## config.mk

```make
export PLATFORM = ihp-sg13g2
export DESIGN_NAME = pipe_hazard_ctrl
export DESIGN_NICKNAME = d
export VERILOG_FILES = /design/src/rtl/pipe_hazard_ctrl.sv
export SDC_FILE = /design/constraint.sdc
export NUM_CORES = 1
export LEC_CHECK = 0
export BUFFER_PORTS_ARGS = -buffer_cell sg13g2_buf_4
export CAP_MARGIN = 20
export CELL_PAD_IN_SITES_DETAIL_PLACEMENT = 0
export CELL_PAD_IN_SITES_GLOBAL_PLACEMENT = 1
export CORE_MARGIN = 30
export CORE_UTILIZATION = 45
export DETAILED_ROUTE_END_ITERATION = 8
export GPL_TIMING_DRIVEN = 0
export MAX_ROUTING_LAYER = Metal4
export PLACE_DENSITY = 0.74
export SYNTH_ARGS = -nofsm -noshare
export SYNTH_HDL_FRONTEND = slang
export SYNTH_SLANG_ARGS = --single-unit
```

## constraint.sdc

```tcl
create_clock -name clk -period 1.85 [get_ports clk]
set_input_delay 0.0925 -clock clk [delete_from_list [all_inputs] [get_ports clk]]
set_output_delay 0.0925 -clock clk [all_outputs]
set_load 0.02 [all_outputs]
```

## src/rtl/pipe_hazard_ctrl.sv

```systemverilog
// Decode-stage hazard controller: per-register write scoreboard, stall/bubble and
// EXE->ID forward generation, plus a start-up / drain / halt sequencing FSM.
module pipe_hazard_ctrl #(
  parameter int ASIZE  = 5,
  parameter int WB_LAT = 1,
  parameter int CNTW   = 3
) (
  input  logic             clk,
  input  logic             rst,
  input  logic             id_valid,
  input  logic [ASIZE-1:0] id_rs,
  input  logic             id_rs_used,
  input  logic [ASIZE-1:0] id_rt,
  input  logic             id_rt_used,
  input  logic             id_wen,
  input  logic [ASIZE-1:0] id_waddr,
  input  logic             flush,
  input  logic             halt,
  output logic             pc_en,
  output logic             ifid_en,
  output logic             ifid_flush,
  output logic             idex_bubble,
  output logic             fwd_a,
  output logic             fwd_b,
  output logic             busy,
  output logic [1:0]       state,
  output logic [15:0]      stall_cnt
);

  localparam int NREG = 1 << ASIZE;
  localparam logic [CNTW-1:0] LAT = CNTW'(WB_LAT);

  typedef enum logic [1:0] {
    IDLE   = 2'd0,
    RUN    = 2'd1,
    DRAIN  = 2'd2,
    HALTED = 2'd3
  } state_t;

  state_t          cur_state, nxt_state;
  logic [CNTW-1:0] cnt [NREG];
  logic [CNTW-1:0] cnt_a, cnt_b;
  logic            pend_a, pend_b, hazard_a, hazard_b, fwdok_a, fwdok_b;
  logic            hazard, run_ok, issue, stall, set_en, sb_empty;

  assign cnt_a    = cnt[id_rs];
  assign cnt_b    = cnt[id_rt];
  assign pend_a   = id_rs_used && (id_rs != '0) && (cnt_a != '0);
  assign pend_b   = id_rt_used && (id_rt != '0) && (cnt_b != '0);
  assign hazard_a = pend_a && (cnt_a > CNTW'(1));
  assign hazard_b = pend_b && (cnt_b > CNTW'(1));
  assign fwdok_a  = pend_a && (cnt_a == CNTW'(1));
  assign fwdok_b  = pend_b && (cnt_b == CNTW'(1));
  assign hazard   = hazard_a | hazard_b;

  assign run_ok = (cur_state == RUN) && !flush && !halt;
  assign issue  = run_ok && id_valid && !hazard;
  assign stall  = run_ok && id_valid && hazard;
  assign set_en = issue && id_wen && (id_waddr != '0);

  assign fwd_a = fwdok_a && issue;
  assign fwd_b = fwdok_b && issue;
  assign busy  = (cur_state != RUN);
  assign state = cur_state;

  always_comb begin
    sb_empty = 1'b1;
    for (int r = 1; r < NREG; r++) begin
      if (cnt[r] != '0) sb_empty = 1'b0;
    end
  end

  // A new write sets the full latency; this wins over the per-edge decrement.
  always_ff @(posedge clk or negedge rst) begin
    if (!rst) begin
      for (int r = 0; r < NREG; r++) cnt[r] <= '0;
    end else begin
      for (int r = 0; r < NREG; r++) begin
        if (r == 0)
          cnt[r] <= '0;
        else if (set_en && (id_waddr == ASIZE'(r)))
          cnt[r] <= LAT;
        else if (cnt[r] != '0)
          cnt[r] <= cnt[r] - 1'b1;
      end
    end
  end

  always_ff @(posedge clk or negedge rst) begin
    if (!rst) begin
      cur_state <= IDLE;
      stall_cnt <= '0;
    end else begin
      cur_state <= nxt_state;
      if (stall && (stall_cnt != 16'hFFFF)) stall_cnt <= stall_cnt + 16'd1;
    end
  end

  always_comb begin
    nxt_state   = cur_state;
    pc_en       = 1'b0;
    ifid_en     = 1'b0;
    ifid_flush  = 1'b0;
    idex_bubble = 1'b1;
    case (cur_state)
      IDLE: begin
        ifid_flush = 1'b1;
        nxt_state  = RUN;
      end
      RUN: begin
        if (flush || halt) begin
          ifid_en    = 1'b1;
          ifid_flush = 1'b1;
          nxt_state  = DRAIN;
        end else if (!stall) begin
          pc_en       = 1'b1;
          ifid_en     = 1'b1;
          idex_bubble = !id_valid;
        end
      end
      DRAIN: begin
        if (sb_empty) nxt_state = halt ? HALTED : RUN;
      end
      HALTED: begin
        if (!halt) nxt_state = RUN;
      end
      default: nxt_state = IDLE;
    endcase
  end

endmodule

```

## ihp-sg13g2_excerpts/config.mk

```make
# From ihp-sg13g2/config.mk (excerpt)
# The design's config.mk overrides what is set with ?=.
export DONT_USE_CELLS += \
sg13g2_lgcp_1 \
sg13g2_sighold \
sg13g2_slgcp_1 \
sg13g2_dfrbp_2
export IO_PLACER_V ?= Metal2
export IO_PLACER_H ?= Metal3
export MIN_ROUTING_LAYER    ?= Metal2
export MAX_ROUTING_LAYER    ?= Metal5
```

## ihp-sg13g2_excerpts/tech.lef

```lef
# From ihp-sg13g2/lef/sg13g2_tech.lef (excerpt)
LAYER Metal2
  TYPE ROUTING ;
  DIRECTION VERTICAL ;
  PITCH 0.48 ;
  WIDTH 0.20 ;
END Metal2
LAYER Metal3
  TYPE ROUTING ;
  DIRECTION HORIZONTAL ;
  PITCH 0.42 ;
  WIDTH 0.20 ;
END Metal3
LAYER Metal4
  TYPE ROUTING ;
  DIRECTION VERTICAL ;
  PITCH 0.48 ;
  WIDTH 0.20 ;
END Metal4
LAYER Metal5
  TYPE ROUTING ;
  DIRECTION HORIZONTAL ;
  PITCH 0.42 ;
  WIDTH 0.20 ;
END Metal5
# From ihp-sg13g2/lef/sg13g2_stdcell.lef (excerpt)
SITE CoreSite
  CLASS CORE ;
  SIZE 0.48 BY 3.78 ;
END CoreSite
```

## ihp-sg13g2_excerpts/setRC.tcl

```tcl
# From ihp-sg13g2/setRC.tcl (excerpt)
# kohm/um and pF/um, for estimates until the routed wires are extracted.
set_layer_rc -layer Metal2 -resistance 2.53519E-03 -capacitance 1.69121E-04
set_layer_rc -layer Metal3 -resistance 1.54329E-03 -capacitance 1.82832E-04
set_layer_rc -layer Metal4 -resistance 6.31424E-04 -capacitance 1.66454E-04
set_layer_rc -layer Metal5 -resistance 6.84051E-04 -capacitance 8.57431E-05
set_wire_rc -signal -resistance 2.07259E-03 -capacitance 1.73072E-04
set_wire_rc -clock -resistance 2.48603E-03 -capacitance 1.44812E-04
```

## ihp-sg13g2_excerpts/cells.lib

```liberty
/* Excerpt of the cell library that the flow read, with its values unchanged. Cells: for some kinds
   of gate, the type with the most instances after synthesis of run 1. It also covers part of the
   worst setup path after layout of run 1. Some of that path's arcs have their delay table, with
   only the index points near the path's slews and loads. Of an arc's conditions, only those that
   set its delay on the path are kept. Further tables are examples, with their first few index
   points only. Other cells, attributes and tables are omitted. */
/* ihp-sg13g2/lib/sg13g2_stdcell_typ_1p20V_25C.lib */
library (sg13g2_stdcell_typ_1p20V_25C) {
  delay_model : table_lookup;
  capacitive_load_unit (1,pf);
  leakage_power_unit : "1pW";
  time_unit : "1ns";
  voltage_unit : "1V";
  nom_temperature : 25;
  nom_voltage : 1.2;
  operating_conditions (sg13g2_stdcell_typ_1p20V_25C) {
    process : 1;
    temperature : 25;
    voltage : 1.2;
  }
  lu_table_template (TIMING_DELAY_7x7ds1) {
    variable_1 : input_net_transition;
    variable_2 : total_output_net_capacitance;
  }
  power_lut_template (passive_POWER_7x1ds1) {
    variable_1 : input_transition_time;
  }
  cell (sg13g2_a22oi_1) {
    area : 10.8486;
    cell_leakage_power : 138.865;
    pin (Y) {
      direction : "output";
      function : "!((A1*A2)+(B1*B2))";
      timing () {
        related_pin : "A1";
        timing_sense : negative_unate;
        timing_type : combinational;
        when : "(A2 * B1)";
        cell_rise (TIMING_DELAY_7x7ds1) {
          index_1 ("0.0186, 0.0966, 0.174");
          index_2 ("0.001, 0.0234");
          values ( \
            "0.0540753, 0.18555", \
            "0.082028, 0.218856", \
            "0.0986505, 0.246579" \
          );
        }
      }
    }
    pin (A1) {
      direction : "input";
      capacitance : 0.00310361;
    }
    pin (A2) {
      direction : "input";
      capacitance : 0.00309569;
    }
    pin (B1) {
      direction : "input";
      capacitance : 0.00303787;
    }
    pin (B2) {
      direction : "input";
      capacitance : 0.00301539;
    }
  }
  cell (sg13g2_buf_4) {
    area : 14.5152;
    pin (X) {
      direction : "output";
      function : "A";
      timing () {
        related_pin : "A";
        timing_sense : positive_unate;
        timing_type : combinational;
        cell_rise (TIMING_DELAY_7x7ds1) {
          index_1 ("0.0966, 0.174");
          index_2 ("0.001, 0.0936");
          values ( \
            "0.112562, 0.189354", \
            "0.142069, 0.221334" \
          );
        }
      }
    }
    pin (A) {
      direction : "input";
      capacitance : 0.00370215;
    }
  }
  cell (sg13g2_dfrbpq_1) {
    area : 48.9888;
    cell_leakage_power : 510.516;
    pin (Q) {
      direction : "output";
      function : "IQ";
    }
    pin (CLK) {
      direction : "input";
      capacitance : 0.00276968;
      internal_power () {
        rise_power (passive_POWER_7x1ds1) {
          index_1 ("0.0186, 0.0966");
          values ( \
            "0.0110468, 0.0106605" \
          );
        }
      }
    }
    pin (D) {
      direction : "input";
      capacitance : 0.00141962;
    }
    pin (RESET_B) {
      direction : "input";
      capacitance : 0.00508666;
    }
    ff (IQ,IQN) {
      clear : "RESET_B'";
      clocked_on : "CLK";
      next_state : "D";
    }
  }
  cell (sg13g2_dfrbpq_2) {
    area : 50.8032;
    pin (Q) {
      direction : "output";
      function : "IQ";
      timing () {
        related_pin : "CLK";
        timing_sense : non_unate;
        timing_type : rising_edge;
        cell_fall (TIMING_DELAY_7x7ds1) {
          index_1 ("0.0186, 0.0966");
          index_2 ("0.001, 0.0468");
          values ( \
            "0.166796, 0.229169", \
            "0.204373, 0.266674" \
          );
        }
      }
    }
    pin (CLK) {
      direction : "input";
      capacitance : 0.00277906;
    }
    pin (D) {
      direction : "input";
      capacitance : 0.00142328;
    }
    pin (RESET_B) {
      direction : "input";
      capacitance : 0.00513072;
    }
    ff (IQ,IQN) {
      clear : "RESET_B'";
      clocked_on : "CLK";
      next_state : "D";
    }
  }
  cell (sg13g2_inv_8) {
    area : 18.144;
    pin (Y) {
      direction : "output";
      function : "!(A)";
      timing () {
        related_pin : "A";
        timing_sense : negative_unate;
        timing_type : combinational;
        cell_fall (TIMING_DELAY_7x7ds1) {
          index_1 ("0.0186, 0.0966, 0.174");
          index_2 ("0.001, 0.1872");
          values ( \
            "0.0159371, 0.0723144", \
            "0.0310848, 0.117886", \
            "0.0387197, 0.151832" \
          );
        }
      }
    }
    pin (A) {
      direction : "input";
      capacitance : 0.0224507;
    }
  }
  cell (sg13g2_nand2_1) {
    area : 7.2576;
    cell_leakage_power : 81.2456;
    pin (Y) {
      direction : "output";
      function : "!(A*B)";
    }
    pin (A) {
      direction : "input";
      capacitance : 0.00288593;
    }
    pin (B) {
      direction : "input";
      capacitance : 0.00297812;
    }
  }
  cell (sg13g2_nor2_1) {
    area : 7.2576;
    cell_leakage_power : 82.9235;
    pin (Y) {
      direction : "output";
      function : "!(A+B)";
    }
    pin (A) {
      direction : "input";
      capacitance : 0.00304068;
    }
    pin (B) {
      direction : "input";
      capacitance : 0.00291906;
    }
  }
  cell (sg13g2_nor3_2) {
    area : 16.3296;
    pin (Y) {
      direction : "output";
      function : "!(A+B+C)";
      timing () {
        related_pin : "B";
        timing_sense : negative_unate;
        timing_type : combinational;
        cell_rise (TIMING_DELAY_7x7ds1) {
          index_1 ("0.0186, 0.0966");
          index_2 ("0.001, 0.0468");
          values ( \
            "0.0646975, 0.269395", \
            "0.0892436, 0.298488" \
          );
        }
      }
    }
    pin (A) {
      direction : "input";
      capacitance : 0.00575969;
    }
    pin (B) {
      direction : "input";
      capacitance : 0.0057518;
    }
    pin (C) {
      direction : "input";
      capacitance : 0.00557185;
    }
  }
  cell (sg13g2_o21ai_1) {
    area : 9.072;
    cell_leakage_power : 126.64;
    pin (Y) {
      direction : "output";
      function : "!((A1+A2)*B1)";
    }
    pin (A1) {
      direction : "input";
      capacitance : 0.00337155;
    }
    pin (A2) {
      direction : "input";
      capacitance : 0.0033406;
    }
    pin (B1) {
      direction : "input";
      capacitance : 0.00320963;
    }
  }
}
```

The excerpt's cells in the synthesized netlist of run 1
instances and area
  cell type         count  area of all instances (sq um)
  dfrbpq_1          111    5,437.8
  nor2_1            94     682.2
  nand2_1           78     566.1
  o21ai_1           51     462.7
  a22oi_1           35     379.7
  nor3_2            10     163.3
  buf_4             3      43.5
  other types (28)  298    4,026.2
  all cells         680    11,761.4

Slew, load and delay along the final worst setup path of run 1
Extracted parasitics: loads include the wires, and delays are computed at the effective capacitance, not at the whole load.

launch
  kind = register to output
  clock arrival at the launching flip-flop = 0.3059 ns

arc by arc
  cell type  timing arc  edges         wire delay to the input (ns)  input transition (ns)  fanout  output load (pF)  arc delay (ns)
  dfrbpq_2   CLK to Q    rise to fall  0.0000                        0.0294                 2       0.0065            0.1795
  or2_2      A to X      fall to fall  0.0000                        0.0246                 4       0.0299            0.1719
  a22oi_1    A1 to Y     fall to rise  0.0009                        0.0732                 1       0.0046            0.0953
  a221oi_1   B1 to Y     rise to fall  0.0000                        0.0806                 1       0.0058            0.0927
  a221oi_1   A2 to Y     fall to rise  0.0000                        0.0831                 1       0.0042            0.1722
  buf_2      A to X      rise to rise  0.0000                        0.1217                 2       0.0207            0.1320
  a21oi_2    A1 to Y     rise to fall  0.0006                        0.0549                 2       0.0129            0.0760
  nor3_2     B to Y      fall to rise  0.0001                        0.0692                 2       0.0154            0.1459
  buf_8      A to X      rise to rise  0.0002                        0.1382                 4       0.0403            0.1226
  inv_8      A to Y      rise to fall  0.0005                        0.0373                 3       0.0191            0.0257
  nor4_2     C to Y      fall to rise  0.0002                        0.0164                 1       0.0084            0.1349
  buf_4      A to X      rise to rise  0.0001                        0.1321                 1       0.0300            0.1503

at the end point
  arrival = 1.8082 ns
  data required time = 1.7575 ns
  setup slack = -0.0507 ns

==> report_table.html, run 1 <==
<table>
<tr><th>Metric</th><th>Value</th></tr>
<tr><th colspan="2">Route</th></tr>
<tr><td>Iteration count of the initial detailed-routing pass</td><td>4</td></tr>
<tr><td>Mean routed wirelength per cell</td><td>32.9 um</td></tr>
<tr><td>Final WL</td><td>27900 um</td></tr>
<tr><td>Sum of Metal3 wire segment lengths after detailed routing</td><td>12400 um</td></tr>
<tr><td>Detail Route Metal4 WL</td><td>1260 um</td></tr>
<tr><td>Via count of the routed design</td><td>5708</td></tr>
<tr><td>Number of nets still failing antenna checks after routing</td><td>0</td></tr>
<tr><td>Wl on Metal2</td><td>14200 um</td></tr>
<tr><td>Vias per cell</td><td>6.72</td></tr>
<tr><td>Iteration-0 DRC Markers</td><td>411</td></tr>
<tr><td>DRC violations left</td><td>0</td></tr>
<tr><th colspan="2">Pwr</th></tr>
<tr><td>Power density over the cells</td><td>412 mW/mm2</td></tr>
<tr><td>Leakage power</td><td>0.797 uW</td></tr>
<tr><td>Worst IR Drop VDD</td><td>9.52 mV</td></tr>
<tr><th colspan="2">Timing</th></tr>
<tr><td>Time the worst path needs with I/O delays and setup</td><td>1900 ps</td></tr>
<tr><td>Pins over their slew limit</td><td>0</td></tr>
<tr><td>Post-route clock period utilization</td><td>103%</td></tr>
<tr><td>Worst Tran Pin Value</td><td>632 ps</td></tr>
<tr><td>Count of endpoints failing setup in the final report</td><td>4</td></tr>
<tr><td>Final count of hold timing violations</td><td>0</td></tr>
<tr><td>Worst slew margin relative to its limit</td><td>74.8%</td></tr>
<tr><td>Maximum frequency from static timing analysis</td><td>0.526 GHz</td></tr>
<tr><td>Worst path setup slack after routing</td><td>-50.7 ps</td></tr>
<tr><td>Worst clock skew on the final layout</td><td>12.5 ps</td></tr>
<tr><td>Pins over their fanout limit</td><td>1</td></tr>
<tr><td>Setup repair after global routing missed its margin</td><td>true</td></tr>
<tr><td>Sum of negative setup slack</td><td>-75.2 ps</td></tr>
<tr><th colspan="2">Clocking</th></tr>
<tr><td>TritonCTS clock tree</td><td>done</td></tr>
<tr><td>CTS Hold Buffers Added</td><td>0</td></tr>
<tr><td>Clock net sink count</td><td>111</td></tr>
<tr><td>Root Driver</td><td>sg13g2_buf_8</td></tr>
<tr><td>Deepest clock path buffer count</td><td>2</td></tr>
<tr><td>Num CTS Buffers</td><td>17</td></tr>
<tr><td>Clock-pin slew on the worst setup and hold paths</td><td>30 ps</td></tr>
<tr><td>Clock Latency Late Sink</td><td>310 ps</td></tr>
<tr><td>H-Tree Depth</td><td>4</td></tr>
<tr><th colspan="2">Worst setup path</th></tr>
<tr><td>Delay of the slowest critical-path stage</td><td>180 ps</td></tr>
<tr><td>Data required time at the worst endpoint</td><td>1760 ps</td></tr>
<tr><td>Data arrival time of the critical path</td><td>1810 ps</td></tr>
<tr><td>Most frequent cell on the critical path</td><td>sg13g2_a221oi_1</td></tr>
<tr><td>Critical path's slowest cell</td><td>sg13g2_dfrbpq_2</td></tr>
<tr><td>Critical path's top delay family</td><td>simple AND/OR/NAND/NOR gates</td></tr>
<tr><td>Count of buffering cells on the critical path with inverters included</td><td>4</td></tr>
<tr><td>Largest fanout on the critical path</td><td>4</td></tr>
<tr><td>Type of the worst setup path</td><td>reg2out</td></tr>
<tr><td>Kind of launch point of the worst setup path</td><td>flop</td></tr>
<tr><td>CP Capture Type</td><td>primary output</td></tr>
<tr><td>Worst path cell trace</td><td>or2_2, a22oi_1, a221oi_1, a221oi_1, buf_2, a21oi_2, nor3_2, buf_8, inv_8, nor4_2, buf_4</td></tr>
<tr><th colspan="2">Floorplanning</th></tr>
<tr><td>Height of the chip</td><td>222 um</td></tr>
<tr><td>Width of the die</td><td>222 um</td></tr>
<tr><td>Number of rows in the core area</td><td>42</td></tr>
<tr><td>Area of the die</td><td>0.0491 mm2</td></tr>
<tr><td>Num ports</td><td>48</td></tr>
<tr><td>Standard cell core area</td><td>0.0256 mm2</td></tr>
<tr><td>Initial cell density of the core</td><td>45.9%</td></tr>
<tr><td>Taps Inserted</td><td>0</td></tr>
<tr><th colspan="2">GRT</th></tr>
<tr><td>GRT Overall Usage</td><td>10.3%</td></tr>
<tr><td>Global-route wire length before repair</td><td>41000 um</td></tr>
<tr><td>Pin count of the biggest net entering global routing</td><td>17</td></tr>
<tr><td>Via count of the first global-routing pass</td><td>5627</td></tr>
<tr><td>Remaining global-route overflow</td><td>0</td></tr>
<tr><td>Antenna violations before repair</td><td>0</td></tr>
<tr><th colspan="2">Synthesis</th></tr>
<tr><td>Top cells by area, synth</td><td>sg13g2_dfrbpq_1, sg13g2_mux4_1, sg13g2_nor2_1</td></tr>
<tr><td>Yosys warning count</td><td>1</td></tr>
<tr><td>Netlist cell types</td><td>35</td></tr>
<tr><td>Synth Instances</td><td>680</td></tr>
<tr><td>Cell type with the largest total area after synthesis</td><td>sg13g2_dfrbpq_1</td></tr>
<tr><td>Share of the yosys chip area belonging to registers</td><td>46.2%</td></tr>
<tr><td>Post-synth top area share</td><td>46.2%</td></tr>
<tr><td>Syn_area_per_cell</td><td>17.3 um2</td></tr>
<tr><td>Synth Net Count</td><td>703</td></tr>
<tr><td>Number of synthesized register bits</td><td>111</td></tr>
<tr><td>Top FF cell, synth</td><td>sg13g2_dfrbpq_1</td></tr>
<tr><td>Syn Std Cell Area</td><td>0.0118 mm2</td></tr>
<tr><th colspan="2">Worst hold path</th></tr>
<tr><td>Hold Crit Class</td><td>in2reg</td></tr>
<tr><th colspan="2">Place</th></tr>
<tr><td>Minimum setup slack after placement</td><td>-908 ps</td></tr>
<tr><td>Detailed placer's ending HPWL</td><td>21400 um</td></tr>
<tr><td>Number of input and output port buffers inserted</td><td>41</td></tr>
<tr><td>Global placement routability congestion</td><td>0.679</td></tr>
<tr><th colspan="2">Final layout</th></tr>
<tr><td>Leading cell type in the layout, fill and taps excluded</td><td>sg13g2_buf_1</td></tr>
<tr><td>Commonest non-fill, non-tap cells in the layout</td><td>sg13g2_buf_1, sg13g2_dfrbpq_1, sg13g2_nand2_1</td></tr>
<tr><td>Fraction of final layout cells sized beyond drive strength 1</td><td>23.6%</td></tr>
<tr><td>Filler instances</td><td>1379</td></tr>
<tr><td>Nets</td><td>873</td></tr>
<tr><td>Area growth from synthesis to final layout</td><td>23.0%</td></tr>
<tr><td>Final antenna diode count</td><td>0</td></tr>
<tr><th colspan="2">Flow run</th></tr>
<tr><td>Count of max-cap constraint violations</td><td>0</td></tr>
<tr><th colspan="2">Run status</th></tr>
<tr><td>Violations in the final reports</td><td>fanout limit, setup timing</td></tr>
<tr><td>Outcome</td><td>finished with violations</td></tr>
</table>
==> synthesized netlist by cell type (all sizes together) (2+ instances only) <==
| master | instances |
|---|---|
| a21o | 21 |
| a21oi | 31 |
| a221oi | 7 |
| a22oi | 35 |
| and2 | 8 |
| and3 | 6 |
| buf | 56 |
| dfrbpq | 111 |
| inv | 21 |
| mux2 | 12 |
| mux4 | 27 |
| nand2 | 78 |
| nand2b | 7 |
| nand3 | 18 |
| nand4 | 10 |
| nor2 | 101 |
| nor2b | 21 |
| nor3 | 20 |
| nor4 | 17 |
| o21ai | 51 |
| or2 | 7 |
| or4 | 2 |
| xnor2 | 3 |
| xor2 | 8 |
==> kinds of logic (layout without fill, tap and decap cells) <==
logic type             Yosys count  count (layout)  share of synthesized area, %
XOR/XNOR                        11              11                          1.36
flip-flops                     111             111                          46.2
AND/OR/NAND/NOR                297             297                          21.8
buffers and inverters           77             246                          7.33
AO/OA/AOI/OAI                  145             145                          12.7
multiplexers                    39              39                          10.6
==> final timing paths <==
kind	startpoint	end	slack (ps)	cells past startpoint
min in group asynchronous	rst	stall_cnt[9]	350	3
worst max register to register	cnt[91]	cnt[3]	0	13
worst max-delay path	cnt[91]	fwd_a	-50	11
max in group asynchronous	rst	cnt[52]	940	5
worst min register to register	stall_cnt[4]	stall_cnt[4]	300	1
worst min-delay path	id_waddr[2]	cnt[57]	60	5
==> metal layers <==
layer   global-route usage [%]  share of wire [%]  vias up
Metal5                       -                  0        -
Metal4                   0.304                4.5        0
Metal3                    12.2                 45      168
Metal2                    17.9                 51     2686
Metal1                       -                  -     2854
==> worst register-to-register path, delay by kind of cell, from the launching register on <==
kind | cells | stage delay, ps
buffers and inverters | 5 | 510
and+or+nand+nor | 3 | 510
DFF | 1 | 180
AOI/OAI and AO/OA | 5 | 540
==> report_power, final <==
part / switching, uW / internal (uW) / total (uW)
logic: 316 / 309 / 625
registers: 42.1 / 3320 / 3370
clock network: 673 / 1300 / 1970
==> flip-flops by register name, summed over array words and instances, names as in the netlist <==
| name | cells |
|---|---|
| state | 2 |
| cnt | 93 |
| stall_cnt | 16 |
==> stage by stage <==
| step | hold WS, ps | total power [uW] | instance area, um2 | utilization (%) | cells |
|---|---|---|---|---|---|
| finish | 59.9 | 5960 | 14500 | 56.5 | 849 |
| floorplan | 190 | 3700 | 11800 | - | 680 |
| global placement | 275 | 3950 | 12400 | 48.3 | 721 |
| global route | 48.9 | 6130 | 14500 | 56.5 | 849 |
| detailed placement | 282 | 3980 | 12700 | 49.6 | 767 |
| CTS | 51.3 | 5980 | 13900 | 54.1 | 812 |
==> cell type report <==
cell class                      count  area (um2)  area share [%]
Timing Repair Buffer              154        1750            12.1
Inverter                           21         136           0.940
Sequential cell                   111        5500            38.0
Multi-Input combinational cell    492        5690            39.3
Buffer                             53         651            4.50
Clock buffer                       17         749            5.18
Clock inverter                      1        5.44          0.0376
==> what timing repair did <==
item                       4_1_cts  5_1_grt
hold endpoints to repair         0        0
setup buffers                   28       43
gates resized for setup         62       65
setup endpoints to repair       99       82
pin swaps                       16       31
(Power assumes the default switching activity.)
==> inputs of run 2 (changes only) <==
--- a/config.mk
+++ b/config.mk
@@ -10,11 +10,11 @@
 export CELL_PAD_IN_SITES_DETAIL_PLACEMENT = 0
 export CELL_PAD_IN_SITES_GLOBAL_PLACEMENT = 1
 export CORE_MARGIN = 30
-export CORE_UTILIZATION = 45
+export CORE_UTILIZATION = 30
 export DETAILED_ROUTE_END_ITERATION = 8
 export GPL_TIMING_DRIVEN = 0
 export MAX_ROUTING_LAYER = Metal4
-export PLACE_DENSITY = 0.74
+export PLACE_DENSITY = 0.52
 export SYNTH_ARGS = -nofsm -noshare
 export SYNTH_HDL_FRONTEND = slang
 export SYNTH_SLANG_ARGS = --single-unit
==> run 2 against run 1 <==
Against the previous run: the flow still finishes with violations (fanout limit, setup timing); global-route usage is 1.6 points lower; clock skew up 11 ps; non-clock buffer count is 6 higher; sequential power about the same; fmax decreased by 8.5%; clock-buffer cell count is the same; combinational power is 6.2% higher; final cell count grew 0.71%; register-to-register slack got worse by 200 ps; sequential share of layout area down 0.071 points; cell area hardly changed; die area increased by 35%; largest power group unchanged.
==> report_table.html, run 2 (same netlist as run 1, synthesis figures left out) <==
<table>
<tr><th>Metric</th><th>Value</th></tr>
<tr><th colspan="2">Worst setup path</th></tr>
<tr><td>Most frequent cell on the critical path</td><td>sg13g2_buf_1</td></tr>
<tr><td>Data required time at the worst endpoint</td><td>1760 ps</td></tr>
<tr><td>Type of the worst setup path</td><td>reg2out</td></tr>
<tr><td>Kind of launch point of the worst setup path</td><td>flop</td></tr>
<tr><td>Launch point of the worst path</td><td>cnt[85]</td></tr>
<tr><td>Critical path endpoint</td><td>fwd_b</td></tr>
<tr><td>Delay of the slowest critical-path stage</td><td>270 ps</td></tr>
<tr><td>Largest fanout on the critical path</td><td>4</td></tr>
<tr><td>Reg2reg start</td><td>cnt[44]</td></tr>
<tr><td>Data arrival time of the critical path</td><td>1980 ps</td></tr>
<tr><td>Register-to-register setup slack</td><td>-200 ps</td></tr>
<tr><td>R2r endpoint</td><td>cnt[70]</td></tr>
<tr><td>Critical path's slowest cell</td><td>sg13g2_a221oi_1</td></tr>
<tr><td>CP Capture Type</td><td>primary output</td></tr>
<tr><td>Worst reg-to-reg path cell count</td><td>13</td></tr>
<tr><td>Worst path cell trace</td><td>nor2_2, buf_1, nand3b_1, nand3_1, a221oi_1, buf_1, buf_1, buf_1, buf_1, buf_1, buf_1, nand3_1, nor3_2, buf_4</td></tr>
<tr><th colspan="2">Place</th></tr>
<tr><td>Post-place instance area</td><td>0.0127 mm2</td></tr>
<tr><td>Number of input and output port buffers inserted</td><td>41</td></tr>
<tr><td>Global placement routability congestion</td><td>0.598</td></tr>
<tr><td>Minimum setup slack after placement</td><td>-996 ps</td></tr>
<tr><td>Detailed placer's ending HPWL</td><td>24600 um</td></tr>
<tr><th colspan="2">Timing</th></tr>
<tr><td>Time the worst path needs with I/O delays and setup</td><td>2080 ps</td></tr>
<tr><td>Count of endpoints failing setup in the final report</td><td>75</td></tr>
<tr><td>Sum of negative setup slack</td><td>-9510 ps</td></tr>
<tr><td>Worst clock skew on the final layout</td><td>23.2 ps</td></tr>
<tr><td>Pins over their slew limit</td><td>0</td></tr>
<tr><td>Worst slew margin relative to its limit</td><td>78.2%</td></tr>
<tr><td>Post-route clock period utilization</td><td>112%</td></tr>
<tr><td>Worst path setup slack after routing</td><td>-226 ps</td></tr>
<tr><td>Maximum frequency from static timing analysis</td><td>0.482 GHz</td></tr>
<tr><td>Pins over their fanout limit</td><td>1</td></tr>
<tr><td>Final count of hold timing violations</td><td>0</td></tr>
<tr><td>Setup repair after global routing missed its margin</td><td>true</td></tr>
<tr><td>Worst hold-check slack</td><td>70.1 ps</td></tr>
<tr><td>Worst Tran Pin Value</td><td>546 ps</td></tr>
<tr><th colspan="2">GRT</th></tr>
<tr><td>Pin count of the biggest net entering global routing</td><td>17</td></tr>
<tr><td>Global-route wire length before repair</td><td>45700 um</td></tr>
<tr><td>Remaining global-route overflow</td><td>0</td></tr>
<tr><td>Antenna violations before repair</td><td>0</td></tr>
<tr><td>Via count of the first global-routing pass</td><td>5862</td></tr>
<tr><td>GRT Overall Usage</td><td>8.66%</td></tr>
<tr><th colspan="2">Route</th></tr>
<tr><td>Iteration count of the initial detailed-routing pass</td><td>4</td></tr>
<tr><td>Number of nets still failing antenna checks after routing</td><td>0</td></tr>
<tr><td>Final WL</td><td>31300 um</td></tr>
<tr><td>Wl on Metal2</td><td>16400 um</td></tr>
<tr><td>DRC violations left</td><td>0</td></tr>
<tr><td>Iteration-0 DRC Markers</td><td>276</td></tr>
<tr><td>Detail Route Metal4 WL</td><td>775 um</td></tr>
<tr><td>Mean routed wirelength per cell</td><td>36.6 um</td></tr>
<tr><td>Via count of the routed design</td><td>5651</td></tr>
<tr><td>Vias per cell</td><td>6.61</td></tr>
<tr><td>Sum of Metal3 wire segment lengths after detailed routing</td><td>14200 um</td></tr>
<tr><th colspan="2">Pwr</th></tr>
<tr><td>Sequential cell fraction of total power</td><td>55.8%</td></tr>
<tr><td>Logic gate share of total power</td><td>11.0%</td></tr>
<tr><td>Sw power</td><td>1080 uW</td></tr>
<tr><td>Total internal power</td><td>4950 uW</td></tr>
<tr><td>Power density over the cells</td><td>416 mW/mm2</td></tr>
<tr><td>Leakage power</td><td>1.61 uW</td></tr>
<tr><td>Tot Pwr</td><td>6030 uW</td></tr>
<tr><td>Worst IR Drop VDD</td><td>7.14 mV</td></tr>
<tr><td>Power share of the clock group</td><td>33.2%</td></tr>
<tr><td>Net Sw Frac</td><td>17.8%</td></tr>
<tr><th colspan="2">Clocking</th></tr>
<tr><td>Clock-pin slew on the worst setup and hold paths</td><td>30 ps</td></tr>
<tr><td>Clock net sink count</td><td>111</td></tr>
<tr><td>H-Tree Depth</td><td>4</td></tr>
<tr><td>TritonCTS clock tree</td><td>done</td></tr>
<tr><td>Deepest clock path buffer count</td><td>2</td></tr>
<tr><td>Clock Latency Late Sink</td><td>320 ps</td></tr>
<tr><td>Num CTS Buffers</td><td>17</td></tr>
<tr><td>Root Driver</td><td>sg13g2_buf_8</td></tr>
<tr><th colspan="2">Run status</th></tr>
<tr><td>Outcome</td><td>finished with violations</td></tr>
<tr><td>Violations in the final reports</td><td>fanout limit, setup timing</td></tr>
<tr><th colspan="2">Worst hold path</th></tr>
<tr><td>Hold wc startpoint</td><td>halt</td></tr>
<tr><td>Hold Crit Class</td><td>in2reg</td></tr>
<tr><th colspan="2">Final layout</th></tr>
<tr><td>Filler instances</td><td>2471</td></tr>
<tr><td>Commonest non-fill, non-tap cells in the layout</td><td>sg13g2_buf_1, sg13g2_dfrbpq_1, sg13g2_nand2_1</td></tr>
<tr><td>Fraction of final layout cells sized beyond drive strength 1</td><td>22.1%</td></tr>
<tr><td>Leading cell type in the layout, fill and taps excluded</td><td>sg13g2_buf_1</td></tr>
<tr><td>Max FFs per register</td><td>93</td></tr>
<tr><td>Area growth from synthesis to final layout</td><td>23.2%</td></tr>
<tr><td>Finished layout cell area</td><td>0.0145 mm2</td></tr>
<tr><td>Area of combinational cells with multiple inputs</td><td>0.00565 mm2</td></tr>
<tr><td>Sequential cell area</td><td>0.00549 mm2</td></tr>
<tr><td>Final antenna diode count</td><td>0</td></tr>
<tr><td>Most flop-heavy register</td><td>cnt</td></tr>
<tr><td>Nets</td><td>879</td></tr>
<tr><th colspan="2">Floorplanning</th></tr>
<tr><td>Standard cell core area</td><td>0.0389 mm2</td></tr>
<tr><td>Num ports</td><td>48</td></tr>
<tr><td>Area of the die</td><td>0.0666 mm2</td></tr>
<tr><td>Number of rows in the core area</td><td>52</td></tr>
<tr><td>Width of the die</td><td>258 um</td></tr>
<tr><td>Taps Inserted</td><td>0</td></tr>
<tr><td>Height of the chip</td><td>258 um</td></tr>
<tr><td>Initial cell density of the core</td><td>30.3%</td></tr>
<tr><th colspan="2">Flow run</th></tr>
<tr><td>Count of max-cap constraint violations</td><td>0</td></tr>
</table>
[run 2: cell types whose count changed in the layout (fill, tap and decap cells not counted), moves of 2 or more]
cell / delta
sg13g2_nor2_1: +3
sg13g2_dfrbpq_2: -3
sg13g2_nand2_1: -2
sg13g2_dfrbpq_1: +3
sg13g2_buf_1: +6
sg13g2_nand2_2: +2
sg13g2_nor3_1: +2
sg13g2_buf_8: -2
sg13g2_nor3_2: -2
sg13g2_nor2_2: -3
sg13g2_a21oi_1: +3
sg13g2_a21oi_2: -3
[run 2: metrics by stage]
| step | std cells | util, % |
|---|---|---|
| 2_1_floorplan | 680 | - |
| 6_report | 855 | 37.3 |
| 3_5_place_dp | 766 | 32.6 |
| 3_3_place_gp | 721 | 31.8 |
| 4_1_cts | 846 | 36.6 |
| 5_1_grt | 855 | 37.3 |
[run 2: critical path, delay by kind of cell, from the launching register on]
kind / cells / cell delay (ps)
buffers and inverters: 8 / 690
AND/OR/NAND/NOR: 5 / 520
AO/OA/AOI/OAI: 1 / 270
flip-flops: 1 / 190
[run 2: area by class of cell]
type / count / area share (%)
multi-input cells: 492 / 39.0
flip-flops and latches: 111 / 37.9
repair buffers: 158 / 11.8
clock buffers: 17 / 5.17
plain buffers: 55 / 5.09
inverters: 21 / 0.939
clock inverters: 1 / 0.0376
[run 2: per-layer routing]
| layer | global-route usage [%] | share of wire, % | vias up |
|---|---|---|---|
| Metal5 | - | 0 | - |
| Metal1 | - | - | 2868 |
| Metal2 | 15.4 | 52 | 2654 |
| Metal3 | 10.2 | 45 | 129 |
| Metal4 | 0.0717 | 2.5 | 0 |
[run 2: worst min path at each step]
| stage | slack (ps) | endpoint | cells past startpoint |
|---|---|---|---|
| after floorplan | 190 | cnt[0] | 0 |
| after CTS | 50 | cnt[57] | 5 |
| after detailed placement | 280 | cnt[74] | 2 |
| after global placement | 280 | cnt[23] | 2 |
| final | 70 | state[1] | 4 |
| after global routing | 0.1 | state[1] | 4 |
[run 2: power groups by stage]
stage                     Sequential [uW]  Combinational [uW]  Clock (uW)
after CTS                            3370                 639        2040
after global routing                 3370                 716        2150
after floorplan                      3420                 282           0
after detailed placement             3390                 602           0
final                                3370                 664        2000
after global placement               3390                 572           0
[run 2: timing repair]
action / CTS / global route
hold buffers: 0 / 1
gates resized for setup: 88 / 21
endpoints found under the setup margin: 113 / 109
pin swaps: 28 / 10
setup buffers: 68 / 18
endpoints found under the hold margin: 0 / 1
==> inputs of run 3 (changes only) <==
--- a/config.mk
+++ b/config.mk
@@ -7,14 +7,15 @@
 export LEC_CHECK = 0
 export BUFFER_PORTS_ARGS = -buffer_cell sg13g2_buf_4
 export CAP_MARGIN = 20
-export CELL_PAD_IN_SITES_DETAIL_PLACEMENT = 0
+export CELL_PAD_IN_SITES_DETAIL_PLACEMENT = 1
 export CELL_PAD_IN_SITES_GLOBAL_PLACEMENT = 1
 export CORE_MARGIN = 30
-export CORE_UTILIZATION = 30
+export CORE_UTILIZATION = 45
+export CTS_CLUSTER_SIZE = 6
 export DETAILED_ROUTE_END_ITERATION = 8
 export GPL_TIMING_DRIVEN = 0
 export MAX_ROUTING_LAYER = Metal4
-export PLACE_DENSITY = 0.52
+export PLACE_DENSITY = 0.74
 export SYNTH_ARGS = -nofsm -noshare
 export SYNTH_HDL_FRONTEND = slang
 export SYNTH_SLANG_ARGS = --single-unit
==> run 3 against run 2 <==
Against the previous run: hold slack worse by 3.2 ps; the flow still finishes with violations (fanout limit, setup timing); register-to-register slack better by 220 ps; final cell count down 1.6%; non-clock buffer count down 14; largest power group unchanged; clock-buffer cell count unchanged; fmax up 10%; total power down 0.11%; clock power about the same; largest cell class unchanged.
==> report_table.html, run 3 (same netlist as run 1, synthesis figures left out) <==
<table>
<tr><th>Metric</th><th>Value</th></tr>
<tr><th colspan="2">Final layout</th></tr>
<tr><td>Final antenna diode count</td><td>0</td></tr>
<tr><td>Fraction of final layout cells sized beyond drive strength 1</td><td>23.9%</td></tr>
<tr><td>Finished layout cell area</td><td>0.0145 mm2</td></tr>
<tr><td>Post-layout instance count excluding filler cells</td><td>841</td></tr>
<tr><td>Nets</td><td>865</td></tr>
<tr><td>Leading cell type in the layout, fill and taps excluded</td><td>sg13g2_buf_1</td></tr>
<tr><td>Most flop-heavy register</td><td>cnt</td></tr>
<tr><td>Filler instances</td><td>1605</td></tr>
<tr><td>Area growth from synthesis to final layout</td><td>23.7%</td></tr>
<tr><td>Max FFs per register</td><td>93</td></tr>
<tr><td>Commonest non-fill, non-tap cells in the layout</td><td>sg13g2_buf_1, sg13g2_dfrbpq_1, sg13g2_nand2_1</td></tr>
<tr><th colspan="2">Timing</th></tr>
<tr><td>Pins over their fanout limit</td><td>1</td></tr>
<tr><td>Pins over their slew limit</td><td>0</td></tr>
<tr><td>Sum of negative setup slack</td><td>-35.2 ps</td></tr>
<tr><td>Post-route clock period utilization</td><td>102%</td></tr>
<tr><td>Worst Tran Pin Value</td><td>725 ps</td></tr>
<tr><td>Count of endpoints failing setup in the final report</td><td>1</td></tr>
<tr><td>Setup repair after global routing missed its margin</td><td>true</td></tr>
<tr><td>Worst clock skew on the final layout</td><td>5.75 ps</td></tr>
<tr><td>Worst path setup slack after routing</td><td>-35.2 ps</td></tr>
<tr><td>Final count of hold timing violations</td><td>0</td></tr>
<tr><td>Maximum frequency from static timing analysis</td><td>0.530 GHz</td></tr>
<tr><td>Time the worst path needs with I/O delays and setup</td><td>1890 ps</td></tr>
<tr><td>Worst slew margin relative to its limit</td><td>71.1%</td></tr>
<tr><th colspan="2">Clocking</th></tr>
<tr><td>H-Tree Depth</td><td>4</td></tr>
<tr><td>Clock net sink count</td><td>111</td></tr>
<tr><td>Clock Latency Late Sink</td><td>310 ps</td></tr>
<tr><td>Root Driver</td><td>sg13g2_buf_8</td></tr>
<tr><td>Deepest clock path buffer count</td><td>2</td></tr>
<tr><td>Clock-pin slew on the worst setup and hold paths</td><td>30 ps</td></tr>
<tr><td>Num CTS Buffers</td><td>17</td></tr>
<tr><td>TritonCTS clock tree</td><td>done</td></tr>
<tr><td>CTS Hold Buffers Added</td><td>0</td></tr>
<tr><th colspan="2">Pwr</th></tr>
<tr><td>Leakage power</td><td>0.726 uW</td></tr>
<tr><td>Worst IR Drop VDD</td><td>8.49 mV</td></tr>
<tr><td>Tot Pwr</td><td>6020 uW</td></tr>
<tr><td>Power density over the cells</td><td>414 mW/mm2</td></tr>
<tr><th colspan="2">Floorplanning</th></tr>
<tr><td>Number of rows in the core area</td><td>42</td></tr>
<tr><td>Width of the die</td><td>222 um</td></tr>
<tr><td>Height of the chip</td><td>222 um</td></tr>
<tr><td>Standard cell core area</td><td>0.0256 mm2</td></tr>
<tr><td>Taps Inserted</td><td>0</td></tr>
<tr><td>Initial cell density of the core</td><td>45.9%</td></tr>
<tr><td>Area of the die</td><td>0.0491 mm2</td></tr>
<tr><td>Num ports</td><td>48</td></tr>
<tr><th colspan="2">Worst hold path</th></tr>
<tr><td>Hold Path Stages</td><td>5</td></tr>
<tr><td>Hold Crit Class</td><td>in2reg</td></tr>
<tr><th colspan="2">GRT</th></tr>
<tr><td>Antenna violations before repair</td><td>0</td></tr>
<tr><td>Via count of the first global-routing pass</td><td>5996</td></tr>
<tr><td>Pin count of the biggest net entering global routing</td><td>17</td></tr>
<tr><td>Global-route wire length before repair</td><td>45700 um</td></tr>
<tr><td>Remaining global-route overflow</td><td>0</td></tr>
<tr><td>GRT Overall Usage</td><td>11.5%</td></tr>
<tr><th colspan="2">Route</th></tr>
<tr><td>Vias per cell</td><td>6.97</td></tr>
<tr><td>Final WL</td><td>30700 um</td></tr>
<tr><td>DRC violations left</td><td>0</td></tr>
<tr><td>Iteration count of the initial detailed-routing pass</td><td>4</td></tr>
<tr><td>Via count of the routed design</td><td>5862</td></tr>
<tr><td>Mean routed wirelength per cell</td><td>36.5 um</td></tr>
<tr><td>Iteration-0 DRC Markers</td><td>374</td></tr>
<tr><td>Number of nets still failing antenna checks after routing</td><td>0</td></tr>
<tr><th colspan="2">Place</th></tr>
<tr><td>Instance count after placement with tap cells included</td><td>767</td></tr>
<tr><td>Number of input and output port buffers inserted</td><td>41</td></tr>
<tr><td>Post-place instance area</td><td>0.0127 mm2</td></tr>
<tr><td>Global placement routability congestion</td><td>0.679</td></tr>
<tr><td>Detailed placer's ending HPWL</td><td>23400 um</td></tr>
<tr><th colspan="2">Run status</th></tr>
<tr><td>Violations in the final reports</td><td>fanout limit, setup timing</td></tr>
<tr><td>Outcome</td><td>finished with violations</td></tr>
<tr><th colspan="2">Worst setup path</th></tr>
<tr><td>Kind of launch point of the worst setup path</td><td>flop</td></tr>
<tr><td>Data arrival time of the critical path</td><td>1790 ps</td></tr>
<tr><td>CP Capture Type</td><td>primary output</td></tr>
<tr><td>Largest fanout on the critical path</td><td>4</td></tr>
<tr><td>Type of the worst setup path</td><td>reg2out</td></tr>
<tr><td>Worst reg-to-reg path cell count</td><td>14</td></tr>
<tr><td>Data required time at the worst endpoint</td><td>1760 ps</td></tr>
<tr><th colspan="2">Flow run</th></tr>
<tr><td>Count of max-cap constraint violations</td><td>0</td></tr>
</table>
==> run 3: changes by cell type in the layout (fill, tap and decap cells not counted), moves of 3 or more <==
| cell | delta |
|---|---|
| sg13g2_a21oi_1 | -12 |
| sg13g2_buf_1 | -16 |
| sg13g2_buf_4 | -3 |
| sg13g2_buf_16 | +3 |
| sg13g2_dfrbpq_1 | +3 |
| sg13g2_dfrbpq_2 | -3 |
| sg13g2_a21oi_2 | +12 |
==> run 3: cell type report <==
class,instances,area (um2),area share (%)
plain buffers,54,735,5.05
clock buffers,17,749,5.15
clock inverters,1,5.44,0.0374
inverters,21,136,0.936
multi-input cells,492,5700,39.2
flip-flops and latches,111,5480,37.7
repair buffers,145,1730,11.9
==> run 3: power breakdown <==
part	total (uW)	internal, uW	switching [uW]
Sequential	3370	3320	43.7
Clock	2000	1300	697
Combinational	660	331	329
Total	6020	4950	1070
==> run 3: path summary, 6_finish.rpt <==
path	from	endpoint	slack, ps
max in group asynchronous	rst	cnt[24]	910
worst max register to register	cnt[91]	cnt[83]	20
min in group asynchronous	rst	stall_cnt[9]	370
worst max-delay path	cnt[91]	fwd_a	-40
worst min register to register	stall_cnt[4]	stall_cnt[4]	290
worst min-delay path	id_waddr[2]	cnt[57]	70
==> run 3: routing by layer <==
layer / wire (um) / part of all wire (%) / global-route usage [%]
Metal2: 16500 / 54 / 20.9
Metal3: 12900 / 42 / 12.7
Metal4: 1250 / 4.1 / 0.491
Metal5: 0 / 0 / -
==> run 3: critical path: stages, from the launching register on <==
cell             delay (ps)
sg13g2_dfrbpq_2         180
sg13g2_or2_2            180
sg13g2_a22oi_1          100
sg13g2_a221oi_1         100
sg13g2_a221oi_1         180
sg13g2_buf_2            130
sg13g2_a21oi_2           70
sg13g2_nor3_2           140
sg13g2_buf_8            120
sg13g2_inv_8             30
sg13g2_nor4_2           130
sg13g2_buf_4            140
==> run 3: repair_timing <==
action                     in CTS  in global routing
setup buffers                  36                 28
setup endpoints to repair     104                 75
resized for setup              76                 64
pin swaps                      23                 27
==> run 3: stage by stage <==
stage,hold WS [ps],worst slack [ps],util [%]
global placement,275,-129,48.3
detailed placement,282,-920,49.6
global route,67.4,-155,56.8
finish,66.8,-35.2,56.8
CTS,49.9,-76.9,54.7
floorplan,190,256,-
